`src/rtl/rom_arbiter.sv`:
```
// Two-requester ROM arbiter: load has priority, fetch is protected from starvation.
// Optional grant statistics are enabled with the ROM_ARBITER_STATS_EN macro.
module rom_arbiter #(
    parameter int ROM_LATENCY  = 1,
    parameter int STARVE_LIMIT = 4
) (
    input  logic       clk,
    input  logic       rst_n,
    input  logic       fetch_req,
    input  logic [7:0] fetch_addr,
    output logic       fetch_ack,
    input  logic       load_req,
    input  logic [7:0] load_addr,
    output logic       load_ack,
    output logic [7:0] rd_data,
    output logic       rom_en,
    output logic [7:0] rom_addr,
    input  logic [7:0] rom_data_in,
    output logic       busy,
    output logic       owner
`ifdef ROM_ARBITER_STATS_EN
    ,
    output logic [15:0] fetch_grants,
    output logic [15:0] load_grants
`endif
);

    localparam logic [1:0] IDLE  = 2'd0;
    localparam logic [1:0] ISSUE = 2'd1;
    localparam logic [1:0] WAIT  = 2'd2;
    localparam logic [1:0] RESP  = 2'd3;

    localparam logic [3:0] STARVE_MAX = 4'(STARVE_LIMIT);
    localparam logic [2:0] LAST_WAIT  = 3'(ROM_LATENCY - 1);

    logic [1:0] state;
    logic [2:0] wait_cnt;
    logic [3:0] starve;
    logic       grant_any;
    logic       grant_fetch;

    // Fetch wins only when alone or once load has been granted STARVE_LIMIT times in a row.
    always_comb begin
        grant_any   = fetch_req | load_req;
        grant_fetch = fetch_req & (~load_req | (starve == STARVE_MAX));
    end

    always_ff @(posedge clk or negedge rst_n) begin
        if (!rst_n) begin
            state    <= IDLE;
            wait_cnt <= '0;
            starve   <= '0;
            rom_addr <= '0;
            rd_data  <= '0;
            owner    <= 1'b0;
        end else begin
            case (state)
                IDLE: begin
                    if (grant_any) begin
                        state    <= ISSUE;
                        owner    <= ~grant_fetch;
                        rom_addr <= grant_fetch ? fetch_addr : load_addr;
                        if (grant_fetch) begin
                            starve <= '0;
                        end else if (fetch_req && (starve < STARVE_MAX)) begin
                            starve <= starve + 4'd1;
                        end
                    end
                end
                ISSUE: begin
                    state    <= WAIT;
                    wait_cnt <= '0;
                end
                WAIT: begin
                    if (wait_cnt == LAST_WAIT) begin
                        state   <= RESP;
                        rd_data <= rom_data_in;
                    end else begin
                        wait_cnt <= wait_cnt + 3'd1;
                    end
                end
                RESP: begin
                    state <= IDLE;
                end
                default: begin
                    state <= IDLE;
                end
            endcase
        end
    end

    assign rom_en    = (state == ISSUE);
    assign busy      = (state != IDLE);
    assign fetch_ack = (state == RESP) & ~owner;
    assign load_ack  = (state == RESP) & owner;

`ifdef ROM_ARBITER_STATS_EN
    always_ff @(posedge clk or negedge rst_n) begin
        if (!rst_n) begin
            fetch_grants <= '0;
            load_grants  <= '0;
        end else if ((state == IDLE) && grant_any) begin
            if (grant_fetch) begin
                if (fetch_grants != '1) fetch_grants <= fetch_grants + 16'd1;
            end else begin
                if (load_grants != '1) load_grants <= load_grants + 16'd1;
            end
        end
    end
`endif

endmodule

```
`config.mk`:
```
export PLATFORM = asap7
export DESIGN_NAME = rom_arbiter
export DESIGN_NICKNAME = d
export VERILOG_FILES = /design/src/rtl/rom_arbiter.sv
export SDC_FILE = /design/constraint.sdc
export NUM_CORES = 1
export LEC_CHECK = 0
export BUFFER_PORTS_ARGS = -buffer_cell BUFx2_ASAP7_75t_R
export CAP_MARGIN = 25
export CORE_AREA = 1 1 7.1 8.5
export CORNER = TC
export DETAILED_ROUTE_END_ITERATION = 8
export DIE_AREA = 0 0 8.1 9.5
export GPL_ROUTABILITY_DRIVEN = 0
export GPL_TIMING_DRIVEN = 1
export PLACE_DENSITY = 0.7
export SKIP_LAST_GASP = 1
export SLEW_MARGIN = 5
export SYNTH_ARGS = -nofsm -noshare
export SYNTH_HDL_FRONTEND = slang
export SYNTH_SLANG_ARGS = --single-unit
```
`constraint.sdc`:
```
# times in ps, capacitances in fF
create_clock -name clk -period 230 [get_ports clk]
set_input_delay 11.5 -clock clk [delete_from_list [all_inputs] [get_ports clk]]
set_output_delay 11.5 -clock clk [all_outputs]
set_load 1 [all_outputs]
```
`asap7_excerpts/config.mk`:
```
# From asap7/config.mk (excerpt)
# A value set with ?= is a default, which the design's own settings replace.
export DONT_USE_CELLS          = *x1p*_ASAP7* *xp*_ASAP7*
export DONT_USE_CELLS          += SDF* ICG*
export PLACE_DENSITY ?= 0.60
export MIN_ROUTING_LAYER       ?= M2
export MIN_CLK_ROUTING_LAYER   ?= M4
export MAX_ROUTING_LAYER       ?= M7
```
`asap7_excerpts/tech.lef`:
```
# From asap7/lef/asap7_tech_1x_201209.lef (excerpt)
LAYER M2
  TYPE ROUTING ;
  DIRECTION HORIZONTAL ;
  WIDTH 0.018 ;
  PITCH 0.045 0.036 ;
END M2
LAYER M3
  TYPE ROUTING ;
  DIRECTION VERTICAL ;
  PITCH 0.036 ;
  WIDTH 0.018 ;
END M3
LAYER M4
  TYPE ROUTING ;
  DIRECTION HORIZONTAL ;
  PITCH 0.048 ;
  WIDTH 0.024 ;
END M4
LAYER M5
  TYPE ROUTING ;
  DIRECTION VERTICAL ;
  PITCH 0.048 ;
  WIDTH 0.024 ;
END M5
LAYER M6
  TYPE ROUTING ;
  DIRECTION HORIZONTAL ;
  PITCH 0.064 ;
  WIDTH 0.032 ;
END M6
LAYER M7
  TYPE ROUTING ;
  DIRECTION VERTICAL ;
  PITCH 0.064 ;
  WIDTH 0.032 ;
  TYPE ROUTING ;
  DIRECTION VERTICAL ;
END M7
# From asap7/lef/asap7sc7p5t_28_R_1x_220121a.lef (excerpt)
SITE asap7sc7p5t
  CLASS CORE ;
  SIZE 0.054 BY 0.270 ;
END asap7sc7p5t
```
`asap7_excerpts/setRC.tcl`:
```
# From asap7/setRC.tcl (excerpt)
# Resistance in kohm and capacitance in fF, per um of wire. Final timing uses extracted values instead.
set_layer_rc -layer M2 -resistance 4.62311E-02 -capacitance 1.84542E-01
set_layer_rc -layer M3 -resistance 3.63251E-02 -capacitance 1.53955E-01
set_layer_rc -layer M4 -resistance 2.03083E-02 -capacitance 1.89434E-01
set_layer_rc -layer M5 -resistance 1.93005E-02 -capacitance 1.71593E-01
set_layer_rc -layer M6 -resistance 1.18619E-02 -capacitance 1.76146E-01
set_layer_rc -layer M7 -resistance 1.25311E-02 -capacitance 1.47030E-01
set_wire_rc -signal -resistance 3.23151E-02 -capacitance 1.73323E-01
set_wire_rc -clock -resistance 5.13971E-02 -capacitance 1.44549E-01
```
`asap7_excerpts/cells.lib`:
```
/* Excerpt of the cell library that the flow read, with its values unchanged. Cells: for some kinds
   of gate, the type with the most total area after synthesis of run 1. It also covers part of the
   worst setup path after synthesis of run 1. Delay tables are given for some arcs of that path.
   Where several tables fit an arc's edges, the slowest sets its delay; tables that set no delay on
   this path are left out. All files have the units and conditions of the first. Other cells,
   attributes and tables are omitted. */
/* asap7/lib/NLDM/asap7sc7p5t_AO_RVT_TT_nldm_211120.lib.gz */
library (asap7sc7p5t_AO_RVT_TT_nldm_211120) {
  delay_model : table_lookup;
  capacitive_load_unit (1,ff);
  leakage_power_unit : "1pW";
  time_unit : "1ps";
  voltage_unit : "1V";
  nom_temperature : 25;
  nom_voltage : 0.7;
  operating_conditions (PVT_0P7V_25C) {
    process : 1;
    temperature : 25;
    voltage : 0.7;
  }
  lu_table_template (delay_template_7x7_x1) {
    variable_1 : input_net_transition;
    variable_2 : total_output_net_capacitance;
  }
  cell (AO21x2_ASAP7_75t_R) {
    area : 0.10206;
    pin (Y) {
      direction : output;
      function : "(A1 * A2) + (B)";
      timing () {
        related_pin : "B";
        timing_sense : positive_unate;
        timing_type : combinational;
        when : "(!A1 * A2)";
        cell_fall (delay_template_7x7_x1) {
          index_1 ("5, 10, 20, 40, 80, 160, 320");
          index_2 ("1.44, 2.88, 5.76, 11.52, 23.04, 46.08, 92.16");
          values ( \
            "25.3696, 28.8538, 34.6081, 44.69, 63.7281, 101.22, 175.987", \
            "26.6295, 30.1124, 35.8648, 45.9498, 64.9904, 102.484, 177.252", \
            "29.1894, 32.6963, 38.4512, 48.5355, 67.5817, 105.079, 179.854", \
            "34.1224, 37.5864, 43.2999, 53.4148, 72.4574, 109.941, 184.702", \
            "41.351, 45.0152, 50.9748, 61.3728, 80.532, 118.021, 192.775", \
            "52.1815, 56.1485, 62.4255, 72.9773, 92.2579, 129.884, 204.626", \
            "67.6085, 72.0037, 78.7969, 89.6165, 109.178, 146.751, 221.601" \
          );
        }
      }
    }
    pin (A1) {
      direction : input;
      capacitance : 0.556339;
      rise_capacitance : 0.556339;
      fall_capacitance : 0.548766;
    }
    pin (A2) {
      direction : input;
      capacitance : 0.5718;
      rise_capacitance : 0.5718;
      fall_capacitance : 0.571398;
    }
    pin (B) {
      direction : input;
      capacitance : 0.572446;
      rise_capacitance : 0.565206;
      fall_capacitance : 0.572446;
    }
  }
  cell (AO221x1_ASAP7_75t_R) {
    area : 0.1458;
    leakage_power () {
      value : 116.07;
    }
    pin (Y) {
      direction : output;
      function : "(A1 * A2) + (B1 * B2) + (C)";
    }
    pin (A1) {
      direction : input;
      capacitance : 0.47191;
      rise_capacitance : 0.464921;
      fall_capacitance : 0.47191;
    }
    pin (A2) {
      direction : input;
      capacitance : 0.437606;
      rise_capacitance : 0.435392;
      fall_capacitance : 0.437606;
    }
    pin (B1) {
      direction : input;
      capacitance : 0.517836;
      rise_capacitance : 0.517645;
      fall_capacitance : 0.517836;
    }
    pin (B2) {
      direction : input;
      capacitance : 0.484954;
      rise_capacitance : 0.484954;
      fall_capacitance : 0.479405;
    }
    pin (C) {
      direction : input;
      capacitance : 0.481658;
      rise_capacitance : 0.475252;
      fall_capacitance : 0.481658;
    }
  }
}
/* asap7/lib/NLDM/asap7sc7p5t_INVBUF_RVT_TT_nldm_220122.lib.gz */
library (asap7sc7p5t_INVBUF_RVT_TT_nldm_211120) {
  cell (INVx1_ASAP7_75t_R) {
    area : 0.04374;
    leakage_power () {
      value : 51.1588;
    }
    pin (Y) {
      direction : output;
      function : "!A";
    }
    pin (A) {
      direction : input;
      capacitance : 0.619928;
      rise_capacitance : 0.619928;
      fall_capacitance : 0.619647;
    }
  }
}
/* asap7/lib/NLDM/asap7sc7p5t_OA_RVT_TT_nldm_211120.lib.gz */
library (asap7sc7p5t_OA_RVT_TT_nldm_211120) {
  cell (OA21x2_ASAP7_75t_R) {
    area : 0.10206;
    leakage_power () {
      value : 177.822;
    }
    pin (Y) {
      direction : output;
      function : "(A1 * B) + (A2 * B)";
    }
    pin (A1) {
      direction : input;
      capacitance : 0.554684;
      rise_capacitance : 0.547145;
      fall_capacitance : 0.554684;
    }
    pin (A2) {
      direction : input;
      capacitance : 0.584891;
      rise_capacitance : 0.583924;
      fall_capacitance : 0.584891;
    }
    pin (B) {
      direction : input;
      capacitance : 0.572654;
      rise_capacitance : 0.572654;
      fall_capacitance : 0.565111;
    }
  }
}
/* asap7/lib/NLDM/asap7sc7p5t_SEQ_RVT_TT_nldm_220123.lib */
library (asap7sc7p5t_SEQ_RVT_TT_nldm_220123) {
  cell (DFFASRHQNx1_ASAP7_75t_R) {
    area : 0.37908;
    leakage_power () {
      value : 288.555;
    }
    pin (QN) {
      direction : output;
      function : "IQN";
    }
    pin (CLK) {
      direction : input;
      capacitance : 0.462899;
      rise_capacitance : 0.462899;
      fall_capacitance : 0.461096;
    }
    pin (D) {
      direction : input;
      capacitance : 0.561679;
      rise_capacitance : 0.561679;
      fall_capacitance : 0.558755;
    }
    pin (RESETN) {
      direction : input;
      capacitance : 0.73979;
      rise_capacitance : 0.73979;
      fall_capacitance : 0.737324;
    }
    pin (SETN) {
      direction : input;
      capacitance : 1.07945;
      rise_capacitance : 1.07724;
      fall_capacitance : 1.07945;
    }
    ff (IQN,IQNN) {
      clear : "!SETN";
      clocked_on : "CLK";
      next_state : "!D";
      preset : "!RESETN";
    }
  }
}
/* asap7/lib/NLDM/asap7sc7p5t_SIMPLE_RVT_TT_nldm_211120.lib.gz */
library (asap7sc7p5t_SIMPLE_RVT_TT_nldm_211120) {
  lu_table_template (delay_template_7x7_x1) {
    variable_1 : input_net_transition;
    variable_2 : total_output_net_capacitance;
  }
  cell (AND5x2_ASAP7_75t_R) {
    area : 0.2916;
    pin (Y) {
      direction : output;
      function : "(A * B * C * D * E)";
      timing () {
        related_pin : "E";
        timing_sense : positive_unate;
        timing_type : combinational;
        cell_rise (delay_template_7x7_x1) {
          index_1 ("5, 10, 20, 40, 80, 160, 320");
          index_2 ("5.76, 11.52, 23.04, 46.08, 92.16, 184.32, 368.64");
          values ( \
            "49.6507, 62.7399, 86.5214, 132.417, 223.635, 405.928, 770.311", \
            "50.8171, 63.9418, 87.6989, 133.59, 224.82, 407.121, 771.498", \
            "52.7088, 65.8344, 89.598, 135.497, 226.704, 409.009, 773.393", \
            "55.7327, 68.8504, 92.6101, 138.512, 229.746, 412.02, 776.404", \
            "60.1443, 73.3997, 97.2791, 143.204, 234.438, 416.721, 781.101", \
            "66.0025, 79.4502, 103.484, 149.594, 240.946, 423.158, 787.526", \
            "72.7798, 86.6897, 111.044, 157.17, 248.643, 431.323, 795.487" \
          );
        }
      }
    }
    pin (A) {
      direction : input;
      capacitance : 0.997415;
      rise_capacitance : 0.99156;
      fall_capacitance : 0.997415;
    }
    pin (B) {
      direction : input;
      capacitance : 0.948971;
      rise_capacitance : 0.948971;
      fall_capacitance : 0.914831;
    }
    pin (C) {
      direction : input;
      capacitance : 0.977818;
      rise_capacitance : 0.977818;
      fall_capacitance : 0.94302;
    }
    pin (D) {
      direction : input;
      capacitance : 0.947618;
      rise_capacitance : 0.947618;
      fall_capacitance : 0.90668;
    }
    pin (E) {
      direction : input;
      capacitance : 0.934934;
      rise_capacitance : 0.934934;
      fall_capacitance : 0.895598;
    }
  }
  cell (NOR2x1_ASAP7_75t_R) {
    area : 0.08748;
    leakage_power () {
      value : 82.0628;
    }
    pin (Y) {
      direction : output;
      function : "(!A * !B)";
    }
    pin (A) {
      direction : input;
      capacitance : 1.00136;
      rise_capacitance : 0.963743;
      fall_capacitance : 1.00136;
    }
    pin (B) {
      direction : input;
      capacitance : 1.01718;
      rise_capacitance : 1.01718;
      fall_capacitance : 1.01471;
    }
  }
}
```
# Yosys cells after proc, flatten, opt, wreduce, memory -nomap -nowiden
# Index checks and enable logic that the tools add are counted.
# op_classes
addsub	2
mul	0
n_div	0
order_cmp	1
n_eq_ne	7
shift	0
n_mux	8
bitwise_logic	8
n_reduce_logical	11
# op_table
cell	count
$mux 4	2
$mux 8	1
$pmux 2 s4	1
$reduce_and 2->1	4
$ne 2x2->1 const B	3
$pmux 3 s2	1
$reduce_bool 2->1	3
$add 4x1->4 const B	1
$eq 2x2->1 const B	2
$eq 4x3->1 const B	1
$lt 4x3->1 const B	1
$mux 2	2
$add 3x1->3 const B	1
$and 1x1->1	3
$logic_not 3->1	1
$mux 3	1
$not 1->1	3
$reduce_and 3->1	1
$eq 2x1->1 const B	1
$logic_not 2->1	1
$or 1x1->1	2
$logic_and 1x1->1	1
# totals
reg_bits	26
latch_bits	0
ramBits	0
romBits	0
inputBits	28
out_inout_bits	21
word_cells	43
memories	0

# Longest topological paths before layout
# Gate-level depths: netlist of run 1.
# logic_depth
ltp_word	5
mapped_depth	6
mapped_depth_nobuf	4

# Worst setup path after synthesis of run 1
# OpenSTA, ideal clock, no wires.
# synth_path
path_kind	reg-to-reg
from	register state[1]
to	register rd_data[1]
setup_time_ps	8.4
arrival_ps	217.7
slack_ps	4.0
stages_incl_launch_ff	7
synth_period_minus_slack_ps	226.0
path_cell_list	DFFASRHQNx1 -> BUFx12f -> INVx8 -> AND5x2 -> BUFx6f -> NOR2x1 -> AO21x2
# synth_via
elab_chain_cells	2
# synth_rtl
item	line_no	rtl
start: declaration	36	logic [1:0] state;
start signal: assignment	50	state <= IDLE;
start signal: assignment	60	state <= ISSUE;
start signal: assignment	71	state <= WAIT;
$eq 2x2->1	57	case (state)
$reduce_and 2->1 (no source line)	-	
end signal: assignment	77	rd_data <= rom_data_in;
end: declaration	15	output logic [7:0] rd_data,
# Every way passes these cells.
# A chain may end at the register's enable or synchronous reset.

# Final worst setup path of run 1
# layout_path
from	register state[0]
to	output port fetch_ack
# layout_via
elab_chain_cells	2
# layout_rtl
item	line_no	rtl
$eq 2x2->1	94	assign fetch_ack = (state == RESP) & ~owner;
$and 1x1->1	94	
end: declaration	11	output logic fetch_ack,
# Every way passes these cells.

# The excerpt's cells in the synthesized netlist of run 1
# synth_cells_by_type
lib_cell	count	area_um2
DFFASRHQNx1	26	9.856
NOR2x1	18	1.575
AO221x1	8	1.166
INVx1	25	1.094
OA21x2	6	0.612
AND5x2	1	0.292
AO21x2	1	0.102
types not in the excerpt (25)	45	4.724
total	130	19.421

# Slew, load and delay along the worst setup path after synthesis of run 1
# OpenSTA, ideal clock, no wires.
# synth_launch
path_kind	reg-to-reg
launch_clock_arrival_ps	0.0
# synth_path_arcs
lib_cell	arc	edge_in_out	in_slew_ps	output_load_fF	arc_delay_ps	t_out_ps
DFFASRHQNx1	CLK -> QN	rise -> fall	0.0	2.34	62.1	62.1
BUFx12f	A -> Y	fall -> fall	34.3	10.37	27.8	89.9
INVx8	A -> Y	fall -> rise	12.3	3.41	8.0	97.9
AND5x2	E -> Y	rise -> rise	7.8	8.32	56.1	154.0
BUFx6f	A -> Y	rise -> rise	46.2	6.10	28.5	182.5
NOR2x1	B -> Y	rise -> fall	14.4	0.57	9.6	192.2
AO21x2	B -> Y	fall -> fall	13.9	0.56	25.5	217.7
# synth_capture
arrival_ps	217.7
t_required_ps	221.6
slack_ps	4.0

==> results of run 1 <==
==> worst min-delay path: stages <==
cell and delay (ps):
BUFx2 13, BUFx2 16, BUFx2 53
==> kinds of logic after synthesis <==
group,share of synthesized area
other,0.00225
buffers and inverters,0.107
xor gates and xnor gates,0.00826
AOI/OAI and AO/OA,0.191
DFF,0.508
and+or+nand+nor,0.184
==> per-stage QoR <==
| step | setup slack [ps] | area, um^2 | total power [mW] | hold WS (ps) |
|---|---|---|---|---|
| 2_1_floorplan | 3.95 | 20.5 | 0.492 | -9.66 |
| 3_3_place_gp | 10.6 | 25.4 | 0.569 | 34.1 |
| 3_5_place_dp | 4.57 | 25.4 | 0.575 | 33.4 |
| 4_1_cts | 0.129 | 29.6 | 0.648 | 1.44 |
| 5_1_grt | 0.517 | 29.8 | 0.684 | 1.51 |
| 6_report | 7.93 | 29.8 | 0.661 | 1.25 |
==> what timing repair did <==
action | 4_1_cts | 5_1_grt
endpoints found under the hold margin | 44 | 0
setup buffers | 1 | 2
pin swaps | 0 | 2
setup endpoints to repair | 3 | 10
gates resized for setup | 1 | 0
hold buffers | 52 | 0
==> routing by layer <==
layer	vias to the layer above	GRT usage
M7	-	0
M6	0	0
M5	0	0.0262
M4	28	0.0207
M3	99	0.171
M2	908	0.154
M1	665	-
==> flip-flops by register name, indices dropped and copies added, names as in the netlist <==
name / count
rom_addr: 8
wait_cnt: 3
rd_data: 8
starve: 4
state: 2
owner: 1
==> Yosys cell counts (all sizes together) <==
library cell	n	area, um^2
AO221	8	1.17
DFFASRHQN	26	9.86
OA211	1	0.117
AO32	1	0.117
AND3	2	0.175
AO21	13	1.15
OR4	1	0.102
NOR3	1	0.160
OR2	1	0.0875
INV	27	1.30
AND2	2	0.233
NOR2	18	1.57
OAI21	2	0.233
AOI211	1	0.175
OR3	4	0.350
NAND2	3	0.262
AND4	1	0.102
XOR2	1	0.160
OAI22	1	0.146
OA21	6	0.612
AND5	3	0.525
TIEHI	1	0.0437
BUF	6	0.773
==> cell type report <==
cell class	count	area, um^2	share of cell area
clock inverters	1	0.0729	0.00244
well taps	54	1.57	0.0528
tie cells	26	1.14	0.0381
clock buffers	3	0.219	0.00733
flip-flops and latches	26	9.86	0.330
inverters	27	1.31	0.0440
multi-input cells	70	7.45	0.250
repair buffers	108	8.22	0.276
==> worst min-delay path by stage <==
stage                     start           to
final                     rst_n  wait_cnt[0]
after global routing      rst_n  wait_cnt[0]
after CTS                 rst_n  wait_cnt[1]
after detailed placement  rst_n  wait_cnt[1]
after global placement    rst_n   rd_data[3]
after floorplan           rst_n        owner
==> where the power goes <==
part / total (mW) / switching, mW / internal [mW] / leakage [nW]
Clock: 0.0566 / 0.0411 / 0.0155 / 0.281
Sequential: 0.239 / 0.0398 / 0.199 / 4.30
Combinational: 0.365 / 0.172 / 0.193 / 15.5
Total: 0.661 / 0.253 / 0.408 / 20.0
==> results.py, run 1 <==
metrics = {
    "detailed_routing": {
        "vias": 1700,
        "post-route-drc-count": 0,
        "highest_layer": "M5",
        "route.m3.wl_um": 249,
        "wl_per_cell_um": 1.50,
        "postRouteAntennaNets": 0,
        "wl_m4_um": 39,
        "wl_um": 471,
        "viasPerCell": 5.40,
        "m2_length_um": 159,
        "drtPass1Iterations": 4,
        "dr.first_iter.drc_count": 45,
    },
    "cells_and_area": {
        "fill_cells": 213,
        "diodes": 0,
        "final_common_cell": "BUFx2",
        "layout_common_cells": "103 x BUFx2, 26 x DFFASRHQNx1, 26 x TIEHIx1",
        "layout-drive-gt1-share": 0.490,
        "fin_util": 0.677,
        "nets": 290,
        "fin_cells": 315,
        "area_growth_pct": 53.7,
    },
    "cts": {
        "cts-root-buf": "BUFx2",
        "cts_tree": "done",
        "cts_buffers": 3,
        "clock_latency_ps": 52,
        "htreeDepth": 1,
        "clk_pin_slew_ps": 43,
        "cts_num_sinks": 26,
        "clockBufferDepth": 2,
    },
    "power": {
        "p_per_area_nw_per_um2": 22100,
        "ir_drop_v": 0.00431,
        "p_leak_nw": 20.0,
    },
    "timing": {
        "setup_viol": 0,
        "tns_ps": 0,
        "period_minus_slack_ps": 222,
        "finClkSkew_ps": 6.23,
        "fin_crit_sh": 0.966,
        "hold_violations": 0,
        "max_freq_mhz": 4500,
        "drv_slew": 0,
        "rsz0062_at_grt": "false",
        "slew_headroom": 0.651,
        "worst_pin_slew_ps": 112,
    },
    "synth": {
        "syn_area_per_cell_um2": 0.149,
        "synthesis.area_um2": 19.4,
        "yosys.cell_types.count": 32,
        "ys_ff_latch": 26,
        "yosys_warnings": 1,
        "ys_seq_area_frac": 0.508,
        "postSynthCellCount": 130,
    },
    "critical_path": {
        "rr_worst_depth": 4,
        "cp_num_buf_inv": 3,
        "rr_endpoint": "rom_addr[5]",
        "cp-start-kind": "register",
        "regToRegStartpoint": "state[1]",
        "cpMaxStageDelayCell": "DFFASRHQNx1",
        "cp.required_ps": 219,
        "cp_top_family": "flip-flops",
        "cp.arrival_ps": 211,
        "max_stage_delay_ps": 73,
        "cp_max_fo": 8,
        "endpoint": "fetch_ack",
        "setup.worst_path.end_class": "primary output",
        "cp_cell_sequence": "BUFx6f > INVx2 > AND3x1 > BUFx2",
        "reg2reg_slack_ps": 12,
        "setup.worst_path.class": "register to primary output",
        "path_depth": 4,
        "critPathLaunch": "state[0]",
    },
    "global_routing": {
        "grtUsageTotal": 0.0768,
        "grt_pass1_wl_um": 759,
        "grt_max_degree": 27,
        "grt-ovfl-total": 0,
        "grt_pass1_vias": 1678,
    },
    "min_path": {
        "hold_class": "input pin to asynchronous set/reset pin",
    },
    "floorplan": {
        "die_y_um": 9.50,
        "rows": 27,
        "die_x_um": 8.10,
        "initial_utilization": 0.440,
        "die_area_um2": 77.0,
        "core_um2": 44.1,
        "io_pins": 49,
    },
    "run_status": {
        "outcome": "finished, final reports clean",
    },
    "placed_design": {
        "dp_hpwl_um": 308,
        "portBuffers": 48,
        "dp_cells": 256,
    },
    "job": {
        "maxCapViolations": 0,
    },
}
Note: power is estimated with default switching activity, not from simulation.
==> run 2, diff against run 1 <==
--- a/config.mk
+++ b/config.mk
@@ -13,7 +13,7 @@
 export DIE_AREA = 0 0 8.1 9.5
 export GPL_ROUTABILITY_DRIVEN = 0
 export GPL_TIMING_DRIVEN = 1
-export PLACE_DENSITY = 0.7
+export PLACE_DENSITY_LB_ADDON = 0.05
 export SKIP_LAST_GASP = 1
 export SLEW_MARGIN = 5
 export SYNTH_ARGS = -nofsm -noshare
==> constraint.sdc (replaced) <==
# times in ps, capacitances in fF
create_clock -name clk -period 230 [get_ports clk]
set_input_delay 46 -clock clk [delete_from_list [all_inputs] [get_ports clk]]
set_output_delay 46 -clock clk [all_outputs]
set_load 1 [all_outputs]
==> results.py, run 2 (same netlist as run 1, synthesis figures left out) <==
metrics = {
    "min_path": {
        "hold_class": "input pin to asynchronous set/reset pin",
    },
    "global_routing": {
        "grt_max_degree": 27,
        "grt-ovfl-total": 0,
        "grtUsageTotal": 0.0629,
        "grt_pass1_wl_um": 620,
        "grt_pass1_vias": 1431,
    },
    "critical_path": {
        "cp.required_ps": 184,
        "cp_max_fo": 6,
        "cp_top_family": "flip-flops",
        "cp_cell_sequence": "BUFx6f > OR3x1 > INVx1 > BUFx3",
        "rr_endpoint": "rd_data[1]",
        "regToRegStartpoint": "state[1]",
        "reg2reg_slack_ps": -7,
        "setup.worst_path.class": "register to primary output",
        "setup.worst_path.end_class": "primary output",
        "rr_worst_depth": 7,
        "cp.arrival_ps": 208,
        "max_stage_delay_ps": 73,
        "cp_num_buf_inv": 3,
        "cp-start-kind": "register",
        "cpMaxStageDelayCell": "DFFASRHQNx1",
    },
    "cells_and_area": {
        "nets": 245,
        "reg_top3": "rd_data x8, rom_addr x8, starve x4",
        "layout-drive-gt1-share": 0.384,
        "final_common_cell": "BUFx2",
        "fin_cells": 270,
        "final_area_um2": 26.9,
        "area_growth_pct": 38.4,
        "fin_util": 0.609,
        "layout_common_cells": "48 x BUFx2, 26 x DFFASRHQNx1, 26 x TIEHIx1",
        "diodes": 0,
    },
    "cts": {
        "htreeDepth": 1,
        "clk_pin_slew_ps": 44,
        "clock_latency_ps": 50,
        "cts_num_sinks": 26,
        "cts_buffers": 3,
        "clockBufferDepth": 2,
        "cts_tree": "done",
        "cts-root-buf": "BUFx2",
    },
    "timing": {
        "finClkSkew_ps": 4.54,
        "slew_headroom": 0.639,
        "drv_slew": 0,
        "max_freq_mhz": 3930,
        "worst_pin_slew_ps": 116,
        "setup_ws_ps": -24.5,
        "rsz0062_at_grt": "true",
        "hold_violations": 0,
        "period_minus_slack_ps": 254,
        "fin_crit_sh": 1.11,
        "setup_viol": 13,
        "hold_ws_ps": 2.46,
    },
    "power": {
        "p_per_area_nw_per_um2": 25500,
        "ir_drop_v": 0.00408,
        "p_leak_nw": 17.7,
    },
    "placed_design": {
        "dp_hpwl_um": 292,
        "pre_cts_ws_ps": -3.22,
        "portBuffers": 48,
        "placed_area_um2": 25.2,
        "dp_cells": 255,
    },
    "detailed_routing": {
        "post-route-drc-count": 0,
        "postRouteAntennaNets": 0,
        "dr.first_iter.drc_count": 28,
        "wl_per_cell_um": 1.45,
        "drtPass1Iterations": 4,
        "vias": 1490,
        "wl_um": 391,
        "viasPerCell": 5.52,
    },
    "job": {
        "maxCapViolations": 0,
    },
    "floorplan": {
        "rows": 27,
        "io_pins": 49,
        "initial_utilization": 0.440,
        "die_area_um2": 77.0,
        "die_y_um": 9.50,
        "die_x_um": 8.10,
        "core_um2": 44.1,
    },
    "run_status": {
        "violations": "setup timing",
        "outcome": "complete, but fails checks",
    },
}
[run 2: cell types whose count changed in the layout (fill, tap and decap cells not counted), sizes merged]
cell / change
BUF: -44
INV: -1
[run 2: area by class of cell]
| type | count | area (um^2) |
|---|---|---|
| fill | 244 | 17.2 |
| inverter | 27 | 1.31 |
| sequential | 26 | 9.86 |
| timing repair buffer | 63 | 5.15 |
| clock buffer | 4 | 0.394 |
| tie | 26 | 1.14 |
| multi-input combinational | 70 | 7.45 |
| tap | 54 | 1.57 |
[run 2: where the power goes]
group          internal (mW)  switching (mW)  leakage, nW
logic                  0.208           0.165         13.0
registers              0.199          0.0454         4.30
clock network         0.0281          0.0393        0.443
total                  0.436           0.250         17.7
[run 2: worst max-delay path by stage]
| stage | from | endpoint | depth (start not counted) |
|---|---|---|---|
| 2_1_floorplan | state[1] | rd_data[1] | 6 |
| 3_3_place_gp | state[0] | rom_addr[5] | 4 |
| 3_5_place_dp | state[1] | rd_data[1] | 5 |
| 4_1_cts | state[1] | load_ack | 4 |
| 5_1_grt | state[1] | load_ack | 4 |
| 6_report | state[1] | load_ack | 4 |
[run 2: layer usage]
layer	GRT usage	vias to the layer above	routed length, um
M2	0.125	791	133
M3	0.125	96	188
M5	0.0342	0	28
M6	0	0	0
M4	0.0250	28	41
M7	0	-	0
M1	-	575	-
[run 2: per-stage QoR]
| stage | power (mW) | TNS (ps) |
|---|---|---|
| after floorplan | 0.492 | 0 |
| after global placement | 0.561 | -1.09 |
| after detailed placement | 0.567 | -12.0 |
| after CTS | 0.679 | -80.0 |
| after global routing | 0.710 | -194 |
| final | 0.686 | -128 |
[run 2: repair_timing]
item                       CTS  global route
pin swaps                    3             1
setup buffers                9             2
hold buffers                 0             0
resized for setup            3             1
setup endpoints to repair   21             4
[run 2: worst reg2reg max path: stages (launching register included)]
cell,delay [ps]
DFFASRHQNx1,73
BUFx6f,29
INVx8,9
BUFx3,19
AND5x2,49
BUFx6f,24
NOR2x1,10
AO21x2,26
